===== src/rtl/pb_pkg.sv =====
// pb_pkg: shared defaults, button indices and scale table for the mode selector
package pb_pkg;
  localparam int DEF_NUM_PB       = 2;
  localparam int DEF_DB_CYCLES    = 16;
  localparam int DEF_NUM_SETTINGS = 4;
  localparam int DEF_RST_SETTING  = 2;
  localparam int DEF_LONG_CYCLES  = 1024;
  localparam int UP_IDX           = 0;
  localparam int DN_IDX           = 1;
  localparam logic [2:0] SCALE_LUT [8] = '{3'd0, 3'd3, 3'd5, 3'd7, 3'd7, 3'd7, 3'd7, 3'd7};
endpackage


===== src/rtl/pb_debounce.sv =====
// pb_debounce: one button channel - 2-flop synchronizer, stability counter, level and press pulse
module pb_debounce
  import pb_pkg::*;
#(
  parameter int DB_CYCLES = DEF_DB_CYCLES
) (
  input  logic clk,
  input  logic rst_n,
  input  logic raw_i,
  output logic level_o,
  output logic pulse_o
);
  localparam int CW = $clog2(DB_CYCLES);
  localparam logic [CW-1:0] LAST = CW'(DB_CYCLES - 1);
  logic [1:0]    sync_q;
  logic [CW-1:0] cnt_q, cnt_d;
  logic          level_q, level_d, pulse_q, pulse_d, diff, done;
  // count consecutive mismatches; toggle the level once the window is full
  always_comb begin
    diff    = sync_q[1] ^ level_q;
    done    = diff && (cnt_q == LAST);
    cnt_d   = (diff && !done) ? cnt_q + 1'b1 : '0;
    level_d = level_q ^ done;
    pulse_d = done && !level_q;
  end
  // synchronizer and debounce state registers
  always_ff @(posedge clk or negedge rst_n) begin
    if (!rst_n) begin
      sync_q  <= '0;
      cnt_q   <= '0;
      level_q <= 1'b0;
      pulse_q <= 1'b0;
    end else begin
      sync_q  <= {sync_q[0], raw_i};
      cnt_q   <= cnt_d;
      level_q <= level_d;
      pulse_q <= pulse_d;
    end
  end
  assign level_o = level_q;
  assign pulse_o = pulse_q;
endmodule


===== src/rtl/pb_mode_sel.sv =====
// pb_mode_sel: debounced push buttons stepping a mode setting, with long-press return to the reset setting
module pb_mode_sel
  import pb_pkg::*;
#(
  parameter int NUM_PB       = DEF_NUM_PB,
  parameter int DB_CYCLES    = DEF_DB_CYCLES,
  parameter int NUM_SETTINGS = DEF_NUM_SETTINGS,
  parameter int RST_SETTING  = DEF_RST_SETTING,
  parameter int LONG_CYCLES  = DEF_LONG_CYCLES,
  localparam int SW          = (NUM_SETTINGS > 2) ? $clog2(NUM_SETTINGS) : 1
) (
  input  logic              clk,
  input  logic              rst_n,
  input  logic [NUM_PB-1:0] pb_raw,
  output logic [NUM_PB-1:0] pb_level,
  output logic [NUM_PB-1:0] pb_pulse,
  output logic              long_press,
  output logic [SW-1:0]     setting,
  output logic [2:0]        scale
);
  localparam int LW = $clog2(LONG_CYCLES + 1);
  localparam logic [LW-1:0] HOLD_MAX = LW'(LONG_CYCLES);
  localparam logic [SW-1:0] SET_MAX  = SW'(NUM_SETTINGS - 1);
  localparam logic [SW-1:0] SET_RST  = SW'(RST_SETTING);
  logic          up, dn, hit, long_q;
  logic [LW-1:0] hold_q, hold_d;
  logic [SW-1:0] setting_q, setting_d;
  genvar i;
  for (i = 0; i < NUM_PB; i++) begin : g_ch
    pb_debounce #(.DB_CYCLES(DB_CYCLES)) u_db (
      .clk     (clk),
      .rst_n   (rst_n),
      .raw_i   (pb_raw[i]),
      .level_o (pb_level[i]),
      .pulse_o (pb_pulse[i])
    );
  end
  if (NUM_PB >= 2) begin : g_dn
    assign dn = pb_pulse[DN_IDX];
  end else begin : g_no_dn
    assign dn = 1'b0;
  end
  assign up = pb_pulse[UP_IDX];
  // hold counter saturates; its first arrival at the limit overrides any button step
  always_comb begin
    hit       = pb_level[UP_IDX] && (hold_q == HOLD_MAX - 1'b1);
    hold_d    = !pb_level[UP_IDX] ? '0 : (hold_q == HOLD_MAX) ? hold_q : hold_q + 1'b1;
    setting_d = hit ? SET_RST :
                (up && !dn) ? ((setting_q == SET_MAX) ? '0 : setting_q + 1'b1) :
                (dn && !up) ? ((setting_q == '0) ? SET_MAX : setting_q - 1'b1) :
                setting_q;
  end
  // hold counter, long-press pulse and current setting registers
  always_ff @(posedge clk or negedge rst_n) begin
    if (!rst_n) begin
      hold_q    <= '0;
      long_q    <= 1'b0;
      setting_q <= SET_RST;
    end else begin
      hold_q    <= hold_d;
      long_q    <= hit;
      setting_q <= setting_d;
    end
  end
  assign long_press = long_q;
  assign setting    = setting_q;
  assign scale      = SCALE_LUT[3'(setting_q)];
endmodule


===== config.mk =====
export PLATFORM = ihp-sg13g2
export DESIGN_NAME = pb_mode_sel
export DESIGN_NICKNAME = d
export VERILOG_FILES = /design/src/rtl/pb_pkg.sv /design/src/rtl/pb_debounce.sv /design/src/rtl/pb_mode_sel.sv
export SDC_FILE = /design/constraint.sdc
export NUM_CORES = 1
export LEC_CHECK = 0
export ABC_AREA = 1
export BUFFER_PORTS_ARGS = -buffer_cell sg13g2_buf_4
export CORE_UTILIZATION = 56
export DETAILED_ROUTE_END_ITERATION = 10
export HOLD_SLACK_MARGIN = 0.08
export PLACE_DENSITY = 0.87
export SYNTH_ARGS = -nofsm -noshare
export SYNTH_HDL_FRONTEND = slang
export SYNTH_SLANG_ARGS = --single-unit

===== constraint.sdc =====
create_clock -name clk -period 1.2 [get_ports clk]
set_input_delay 0.06 -clock clk [delete_from_list [all_inputs] [get_ports clk]]
set_output_delay 0.06 -clock clk [all_outputs]
set_load 0.005 [all_outputs]

==> metrics.md, run 1 <==
| Metric | Value |
|---|---|
| Outcome | `complete, no violations` |
| Sequential share of power | `77.1%` |
| Post-synthesis sequential area ratio | `63.2%` |
| Multi-input gate area | `700 um^2` |
| CTS tree | `built` |
| Slew HR | `91.5%` |
| Core area | `0.00386 mm^2` |
| Final cell count without fillers | `162` |
| Vias in the first global route | `930` |
| Vias per cell | `5.56` |
| Drt drc | `0` |
| CP Launch Type | `flop` |
| Post-detail-place hpwl | `2460 um` |
| Top_reg_cell synth | `dfrbpq_1` |
| Clk Latency, worst-skew pair | `0.22 ns` |
| Critical-path cell list | `nand3_1 > nor3_2 > nand3_1 > nor2b_2 > inv_2 > nand2_2` |
| DRT antenna net count | `0` |
| Net count after synthesis | `139` |
| Max-cap violation count | `0` |
| Quantity of gates resized following cts | `0` |
| CP endpoint kind | `flop` |
| Compound-Gate Fraction of Synth Area | `2.58%` |
| Area leader, netlist | `dfrbpq_1` |
| Placed Cells | `148` |
| # hold bufs at CTS | `3` |
| Die width | `99.4 um` |
| Critical-path maximum fanout | `5` |
| CTS clock-pin slew for the worst setup and hold paths | `0.05 ns` |
| Crit path kind | `reg -> reg` |
| Setup Viol. Count Final | `0` |
| Top Family by Delay on Critical Path | `simple AND/OR/NAND/NOR gates` |
| Syn Inst Count | `135` |
| Cell-internal power | `1.53 mW` |
| I/O Buffers | `13` |
| Share of post-route cells with drive strength above 1 | `16.0%` |
| Max clock buf depth | `2` |
| Slowest stage cell on the critical path | `dfrbpq_1` |
| Net Sw Frac | `13.6%` |
| Final Max Tran Viols | `0` |
| Pleak | `90.5 nW` |
| Area contributors post-synth | `dfrbpq_1 (63%), nor2_1 (6.9%), nor3_1 (5.5%)` |
| I/O pins | `14` |
| Initial Utilization | `60.2%` |
| PD cells | `669 mW/mm^2` |
| Combinational share of power | `2.3%` |
| Slew @ Worst Pin | `0.212 ns` |
| Register area | `0.00147 mm^2` |
| GRT Util Overall | `5.20%` |
| Commonest cells post-synth | `dfrbpq_1 (30), nor2_1 (22), inv_1 (19)` |
| Simple-Gate Fraction of Synth Area | `24.4%` |
| Power share of the clock group | `20.6%` |
| Worst-case vdd ir drop | `5.48 mV` |
| Placer Congestion | `0.461` |
| Sink Count | `30` |
| Min cycle time layout | `1.07 ns` |
| Fillcell total | `179` |
| Clk_skew | `0.00746 ns` |
| DR iter-0 viols | `39` |
| Distinct cells, synth | `21` |
| Max-fanout violation count | `0` |
| Clk root buf | `buf_2` |
| Syn-to-layout area delta | `14.2%` |
| Switching pwr | `0.243 mW` |
| Most common cell in the netlist | `dfrbpq_1` |
| Synthesized area | `0.00232 mm^2` |
| Setup bufs post-CTS | `0` |
| TritonCTS buffer count | `9` |
| Hold crit path type | `reg -> reg` |
| Initial antenna violation count | `0` |
| Setup TNS Final | `0 ns` |
| Most frequent CP cell | `nand3_1` |
| Final net count | `166` |
| Syn_area_per_cell | `17.2 um^2` |
| Area of the die | `0.00989 mm^2` |
| Tap cell count | `0` |
| Final period utilization | `89.5%` |
| Max stage delay on crit path | `0.23 ns` |
| Die height | `99.4 um` |
| Rows | `16` |
| TritonRoute pass-1 iters | `4` |
| Top-area cell type share of the netlist area | `63.2%` |
| Max Fclk | `931 MHz` |
| Synth Register Bits | `30` |
| DR vias | `900` |
| GRT overflow | `0` |
| Worst path required time | `1.31 ns` |
| Post-synthesis mux area share | `0%` |
| CP Buf/Inv Count | `1` |
| WP data arrival | `1.18 ns` |
| Largest net degree at the start of global routing | `9` |
| XOR/XNOR Fraction of Synth Area | `3.12%` |
| Main combinational cell family by area after synthesis | `simple AND/OR/NAND/NOR gates` |
| Final hold violations | `0` |
| H-tree depth | `3` |
| # diodes | `0` |
| First-pass GRT wire length | `5440 um` |
| RSZ-0062 raised after global routing | `false` |
| DRT Wirelength | `3150 um` |
| Drt wl/cell | `19.4 um` |
| Warnings, synthesis | `1` |
==> state kept, by name (all words and copies together) (netlist names) <==
name               cells
hold_q                11
g_ch.u_db.cnt_q        8
g_ch.u_db.sync_q       4
g_ch.u_db.level_o      2
g_ch.u_db.pulse_o      2
setting                2
long_press             1
==> through the flow <==
| step | instance area (um^2) | hold WS (ns) | util, % | worst slack (ns) | total power, mW |
|---|---|---|---|---|---|
| 2_1_floorplan | 2320 | 0.0922 | - | 0.315 | 1.40 |
| 3_3_place_gp | 2510 | 0.152 | 65.1 | 0.254 | 1.42 |
| 3_5_place_dp | 2510 | 0.152 | 65.1 | 0.161 | 1.42 |
| 4_1_cts | 2650 | 0.197 | 68.8 | 0.136 | 1.79 |
| 5_1_grt | 2650 | 0.199 | 68.8 | 0.0350 | 1.83 |
| 6_report | 2650 | 0.196 | 68.8 | 0.126 | 1.78 |
==> per-layer routing <==
| metal | vias up | wire length, um | GRT usage, % |
|---|---|---|---|
| Metal1 | 497 | - | - |
| Metal2 | 393 | 1780 | 14.1 |
| Metal3 | 10 | 1320 | 7.55 |
| Metal4 | 0 | 45 | 0 |
| Metal5 | - | 0 | 0 |
==> final cells by class <==
class	instances	area share, %
Clock inverter	2	0.410
Timing Repair Buffer	22	10.6
Clock buffer	9	3.08
Sequential cell	30	55.4
Multi-Input combinational cell	79	26.4
Inverter	20	4.17
==> power by group through the flow <==
stage | registers, mW | logic [mW] | clock network, mW
after floorplan | 1.39 | 0.0127 | 0
after global placement | 1.39 | 0.0341 | 0
after detailed placement | 1.39 | 0.0357 | 0
after CTS | 1.37 | 0.0418 | 0.377
after global routing | 1.37 | 0.0457 | 0.421
final | 1.37 | 0.0408 | 0.366
==> path summary, 6_finish.rpt <==
kind                                             start                      to  slack, ns  cells after the start
worst max-delay path                         hold_q[0]              hold_q[10]       0.13                      6
worst min-delay path            g_ch[1].u_db.sync_q[0]  g_ch[1].u_db.sync_q[1]       0.20                      0
worst max register to register               hold_q[0]              hold_q[10]       0.13                      6
worst min register to register  g_ch[1].u_db.sync_q[0]  g_ch[1].u_db.sync_q[1]       0.20                      0
max in group asynchronous                        rst_n               hold_q[2]       0.51                      3
min in group asynchronous                        rst_n   g_ch[0].u_db.cnt_q[2]       0.40                      2
==> cell usage in the layout (no fill, tap or decap) <==
cell type / synthesis / routed
dfrbpq_1: 30 / 30
nor2_1: 22 / 22
inv_1: 19 / 21
nand2_1: 17 / 17
nor3_1: 14 / 14
buf_4: 0 / 13
buf_2: 0 / 9
buf_1: 6 / 6
xnor2_1: 5 / 5
a21oi_1: 3 / 3
nor2b_1: 3 / 3
dlygate4sd3_1: 0 / 3
or2_1: 2 / 2
nand3_1: 2 / 2
nor4_1: 2 / 2
o21ai_1: 2 / 2
nor3_2: 1 / 1
nor2b_2: 1 / 1
and3_1: 1 / 1
nand4_1: 1 / 1
nand2b_1: 1 / 1
a221oi_1: 1 / 1
inv_2: 1 / 1
nand2_2: 1 / 1
==> kinds of logic (layout without fill, tap and decap cells) <==
logic type	count (synthesis)	after routing
and+or+nand+nor	68	68
DFF	30	30
xor gates and xnor gates	5	5
AOI/OAI and AO/OA	6	6
buffers and inverters	26	53
(Power assumes the default switching activity.)
==> run 2: changes to the inputs <==
--- a/config.mk
+++ b/config.mk
@@ -11,6 +11,7 @@
 export DETAILED_ROUTE_END_ITERATION = 10
 export HOLD_SLACK_MARGIN = 0.08
 export PLACE_DENSITY = 0.87
+export RECOVER_POWER = 25
 export SYNTH_ARGS = -nofsm -noshare
 export SYNTH_HDL_FRONTEND = slang
 export SYNTH_SLANG_ARGS = --single-unit
==> metrics.md, run 2 (synthesis gave the netlist of run 1 again) <==
| Metric | Value |
|---|---|
| Worst Slack Setup Final | `0.125 ns` |
| Drt wl/cell | `19.5 um` |
| Pleak | `89.6 nW` |
| Clk_skew | `0.00746 ns` |
| CTS tree | `built` |
| RSZ-0062 raised after global routing | `false` |
| WP data arrival | `1.18 ns` |
| Final net count | `166` |
| Max-fanout violation count | `0` |
| Initial Utilization | `60.2%` |
| Final Max Tran Viols | `0` |
| Area of the die | `0.00989 mm^2` |
| First-pass GRT wire length | `5440 um` |
| Net Sw Frac | `13.7%` |
| Die width | `99.4 um` |
| GRT overflow | `0` |
| CP Launch Type | `flop` |
| Tap cell count | `0` |
| # diodes | `0` |
| Pre-CTS worst setup slack | `0.161 ns` |
| Hold slack | `0.196 ns` |
| Final Util | `68.6%` |
| Final hold violations | `0` |
| Quantity of gates resized following cts | `0` |
| Largest net degree at the start of global routing | `9` |
| Setup TNS Final | `0 ns` |
| Syn-to-layout area delta | `13.9%` |
| Switching pwr | `0.242 mW` |
| DRT antenna net count | `0` |
| Placer Congestion | `0.461` |
| Cell-internal power | `1.53 mW` |
| Slew HR | `91.5%` |
| Critical-path maximum fanout | `5` |
| Vias per cell | `5.67` |
| TritonCTS buffer count | `9` |
| Outcome | `complete, no violations` |
| Sequential share of power | `77.2%` |
| Slew @ Worst Pin | `0.213 ns` |
| CP endpoint kind | `flop` |
| Power share of the clock group | `20.6%` |
| DR vias | `919` |
| Final period utilization | `89.5%` |
| Max Fclk | `931 MHz` |
| DR iter-0 viols | `41` |
| Worst-case vdd ir drop | `5.48 mV` |
| Clk root buf | `buf_2` |
| Post-detail-place hpwl | `2460 um` |
| PD cells | `671 mW/mm^2` |
| Min cycle time layout | `1.07 ns` |
| Biggest regs | `hold_q (11), g_ch.u_db.cnt_q (8), g_ch.u_db.sync_q (4)` |
| Most common cell after layout, fill and taps aside | `dfrbpq_1` |
| Multi-input gate area | `700 um^2` |
| Drt drc | `0` |
| Most frequent cells in the layout | `dfrbpq_1 (30), nor2_1 (22), inv_1 (21), nand2_1 (17), nor3_1 (14)` |
| Register area | `0.00147 mm^2` |
| DRT Wirelength | `3160 um` |
| Sink Count | `30` |
| Rows | `16` |
| Combinational share of power | `2.2%` |
| Max reg flops | `11` |
| GRT Util Overall | `5.20%` |
| Hold crit path type | `reg -> reg` |
| Worst path required time | `1.31 ns` |
| Fillcell total | `180` |
| Core area | `0.00386 mm^2` |
| Most flops, register | `hold_q` |
| Crit path kind | `reg -> reg` |
| Max clock buf depth | `2` |
| Share of post-route cells with drive strength above 1 | `11.7%` |
| Clk Latency, worst-skew pair | `0.22 ns` |
| Initial antenna violation count | `0` |
| I/O Buffers | `13` |
| Vias in the first global route | `930` |
| Max-cap violation count | `0` |
| CTS clock-pin slew for the worst setup and hold paths | `0.05 ns` |
| Setup Viol. Count Final | `0` |
| I/O pins | `14` |
| TritonRoute pass-1 iters | `4` |
| Die height | `99.4 um` |
| H-tree depth | `3` |
## run 2: cell types whose count changed in the layout (fill, tap and decap cells not counted)
| cell | before | now |
|---|---|---|
| dlygate4sd2_1 | 0 | 6 |
| buf_1 | 6 | 7 |
| buf_4 | 13 | 6 |
## run 2: final timing paths
kind | from | endpoint | slack (ns) | cells after the start
setup / recovery | hold_q[0] | hold_q[10] | 0.13 | 6
hold / removal | g_ch[1].u_db.sync_q[0] | g_ch[1].u_db.sync_q[1] | 0.20 | 0
setup reg to reg | hold_q[0] | hold_q[10] | 0.13 | 6
hold reg to reg | g_ch[1].u_db.sync_q[0] | g_ch[1].u_db.sync_q[1] | 0.20 | 0
max in group asynchronous | rst_n | hold_q[2] | 0.43 | 3
min in group asynchronous | rst_n | g_ch[0].u_db.cnt_q[2] | 0.48 | 2
## run 2: cell type report
cell class              instances  area share (%)
multi-input cells              79            26.5
flip-flops and latches         30            55.5
repair buffers                 22            10.3
clock inverters                 2           0.411
clock buffers                   9            3.08
inverters                      20            4.18
## run 2: per-layer routing
metal	vias to the layer above	GRT usage, %	routed length [um]
Metal5	-	0	3
Metal4	2	0	31
Metal3	10	7.55	1330
Metal2	410	14.1	1800
Metal1	497	-	-
## run 2: worst max-delay path, stage by stage (launching register included)
cell and delay, ns:
dfrbpq_1 0.23, nand3_1 0.16, nor3_2 0.17, nand3_1 0.20, nor2b_2 0.12, inv_2 0.05
nand2_2 0.03
## run 2: repair_timing
action	CTS	global route
hold buffers	3	0
hold endpoints to repair	5	0
setup buffers	0	0
## run 2: metrics by stage
step | cell area (um^2) | total power [mW] | instances
2_1_floorplan | 2320 | 1.40 | 135
3_3_place_gp | 2510 | 1.42 | 148
3_5_place_dp | 2510 | 1.42 | 148
4_1_cts | 2650 | 1.79 | 162
5_1_grt | 2650 | 1.83 | 162
6_report | 2650 | 1.78 | 162
## run 2: power groups by stage
stage | combinational, mW | clock (mW) | sequential, mW
floorplan | 0.0127 | 0 | 1.39
global placement | 0.0341 | 0 | 1.39
detailed placement | 0.0357 | 0 | 1.39
CTS | 0.0418 | 0.377 | 1.37
global route | 0.0436 | 0.421 | 1.37
finish | 0.0390 | 0.366 | 1.37
==> run 3: changes to the inputs <==
--- a/config.mk
+++ b/config.mk
@@ -5,12 +5,11 @@
 export SDC_FILE = /design/constraint.sdc
 export NUM_CORES = 1
 export LEC_CHECK = 0
-export ABC_AREA = 1
 export BUFFER_PORTS_ARGS = -buffer_cell sg13g2_buf_4
 export CORE_UTILIZATION = 56
 export DETAILED_ROUTE_END_ITERATION = 10
 export HOLD_SLACK_MARGIN = 0.08
-export PLACE_DENSITY = 0.87
+export PLACE_DENSITY = 0.86
 export RECOVER_POWER = 25
 export SYNTH_ARGS = -nofsm -noshare
 export SYNTH_HDL_FRONTEND = slang
==> metrics.md, run 3 <==
| Metric | Value |
|---|---|
| Outcome | `complete, no violations` |
| Warnings, synthesis | `1` |
| Syn-to-layout area delta | `13.2%` |
| Max Fclk | `953 MHz` |
| Hold crit path type | `reg -> reg` |
| Placed Cells | `130` |
| Hold worst-path end | `g_ch[1].u_db.sync_q[1]` |
| Drt wl/cell | `21.9 um` |
| Main combinational cell family by area after synthesis | `simple AND/OR/NAND/NOR gates` |
| Top_reg_cell synth | `dfrbpq_1` |
| Final cell count without fillers | `144` |
| Final hold violations | `0` |
| Reg2Reg Launch Point | `hold_q[1]` |
| First-pass GRT wire length | `5270 um` |
| Post-synthesis sequential area ratio | `62.8%` |
| Worst r2r path cells | `4` |
| Min cycle time layout | `1.05 ns` |
| HP Start | `g_ch[1].u_db.sync_q[0]` |
| Distinct cells, synth | `19` |
| Most flops, register | `hold_q` |
| Rows | `16` |
| Share of post-route cells with drive strength above 1 | `12.5%` |
| Commonest cells post-synth | `dfrbpq_1 (30), nor2_1 (20), xnor2_1 (10), xor2_1 (10), nand2_1 (9)` |
| Critical-path maximum fanout | `6` |
| Net count after synthesis | `123` |
| DR vias | `845` |
| Worst-case vdd ir drop | `7.06 mV` |
| Worst setup startpoint | `hold_q[1]` |
| Pleak | `91.1 nW` |
| Quantity of gates resized following cts | `0` |
| Slew HR | `90.8%` |
| CP Launch Type | `flop` |
| Clk_skew | `0.00444 ns` |
| Clk Latency, worst-skew pair | `0.22 ns` |
| Slew @ Worst Pin | `0.232 ns` |
| Final Max Tran Viols | `0` |
| Die width | `99.7 um` |
| Syn Inst Count | `119` |
| Initial antenna violation count | `0` |
| Synth Register Bits | `30` |
| Power Total | `1.79 mW` |
| GRT overflow | `0` |
| Area of the die | `0.00993 mm^2` |
| Placer Congestion | `0.475` |
| Max clock buf depth | `2` |
| TritonRoute pass-1 iters | `4` |
| Tap cell count | `0` |
| Post-synthesis mux area share | `0%` |
| I/O pins | `14` |
| Core area | `0.00389 mm^2` |
| Setup Viol. Count Final | `0` |
| PD cells | `675 mW/mm^2` |
| Most common cell in the netlist | `dfrbpq_1` |
| Die height | `99.7 um` |
| Compound-Gate Fraction of Synth Area | `1.63%` |
| Worst R2R Setup Slack | `0.15 ns` |
| CTS tree | `built` |
| WP data arrival | `1.16 ns` |
| TritonCTS buffer count | `9` |
| Final net count | `148` |
| Simple-Gate Fraction of Synth Area | `20.2%` |
| Area contributors post-synth | `dfrbpq_1 (63%), nor2_1 (6.2%), xnor2_1 (6.2%)` |
| Post-detail-place hpwl | `2350 um` |
| Vias per cell | `5.87` |
| Largest net degree at the start of global routing | `9` |
| DR iter-0 viols | `48` |
| Sink Count | `30` |
| CTS clock-pin slew for the worst setup and hold paths | `0.05 ns` |
| Biggest regs | `hold_q (11), g_ch.u_db.cnt_q (8), g_ch.u_db.sync_q (4)` |
| Top-area cell type share of the netlist area | `62.8%` |
| # diodes | `0` |
| Syn_area_per_cell | `19.7 um^2` |
| R2r endpoint | `hold_q[10]` |
| Most common cell after layout, fill and taps aside | `dfrbpq_1` |
| Max reg flops | `11` |
| DRT antenna net count | `0` |
| Clk root buf | `buf_2` |
| H-tree depth | `3` |
| Vias in the first global route | `895` |
| DRT Wirelength | `3150 um` |
| Drt drc | `0` |
| Worst path required time | `1.31 ns` |
| Initial Utilization | `60.2%` |
| I/O Buffers | `13` |
| Max-fanout violation count | `0` |
| Most frequent cells in the layout | `dfrbpq_1 (30), nor2_1 (20), xnor2_1 (10), xor2_1 (10)` |
| Final period utilization | `87.4%` |
| XOR/XNOR Fraction of Synth Area | `12.4%` |
| Area leader, netlist | `dfrbpq_1` |
| Setup TNS Final | `0 ns` |
| GRT Util Overall | `5.20%` |
| WHS Path Cells | `0` |
| RSZ-0062 raised after global routing | `false` |
| Crit path kind | `reg -> reg` |
| Synthesized area | `0.00234 mm^2` |
| Max-cap violation count | `0` |
| CP endpoint kind | `flop` |
run 3: changes by cell type after synthesis, moves of 2 or more:
cell and delta:
nand4_1 +5, xor2_1 +10, inv_1 -14, nor3_1 -11
a21oi_1 -3, nand2_1 -8, nor2_1 -2, and2_1 +2
xnor2_1 +5
run 3: layout make-up:
type	instances	area, um^2
clock buffer	9	81.6
inverter	5	27.2
multi-input combinational	78	800
fill	180	1240
sequential	30	1470
clock inverter	2	10.9
timing repair buffer	20	259
run 3: worst max-delay path: stages (launching register included):
cell,delay (ns)
dfrbpq_1,0.25
nand4_1,0.18
or2_1,0.19
nor4_2,0.21
nand2b_1,0.12
run 3: cell families (layout without fill, tap and decap cells):
kind of cell | after synthesis | count (layout)
AOI/OAI and AO/OA | 4 | 4
xor gates and xnor gates | 20 | 20
buffers and inverters | 11 | 36
DFF | 30 | 30
and+or+nand+nor | 54 | 54
run 3: per-layer routing:
metal	wire (um)	part of all wire, %	global-route usage, %	up-vias
Metal3	1400	44	7.80	14
Metal4	55	1.7	0	0
Metal2	1700	54	13.8	370
Metal1	-	-	-	461
Metal5	0	0	0	-
run 3: power breakdown:
| part | internal, mW | switching, mW | total (mW) |
|---|---|---|---|
| combinational | 0.0204 | 0.0230 | 0.0434 |
| clock | 0.152 | 0.214 | 0.365 |
| sequential | 1.37 | 0.0127 | 1.38 |
run 3: how the worst max path moves through the flow:
stage / slack [ns] / to / cells past startpoint
2_1_floorplan: 0.29 / hold_q[10] / 4
3_5_place_dp: 0.17 / hold_q[10] / 4
6_report: 0.15 / hold_q[10] / 4
3_3_place_gp: 0.24 / hold_q[10] / 4
5_1_grt: 0.06 / hold_q[10] / 4
4_1_cts: 0.16 / hold_q[10] / 4
run 3: repair_timing:
action | 4_1_cts | 5_1_grt
hold buffers | 3 | 0
endpoints found under the hold margin | 4 | 0
setup buffers | 0 | 0
run 3: through the flow:
stage	hold WS, ns	instance area (um^2)	worst slack, ns	util (%)
2_1_floorplan	0.0922	2340	0.293	-
3_3_place_gp	0.152	2510	0.236	64.6
3_5_place_dp	0.153	2510	0.173	64.6
4_1_cts	0.201	2660	0.164	68.3
5_1_grt	0.207	2650	0.0597	68.1
6_report	0.199	2650	0.151	68.1
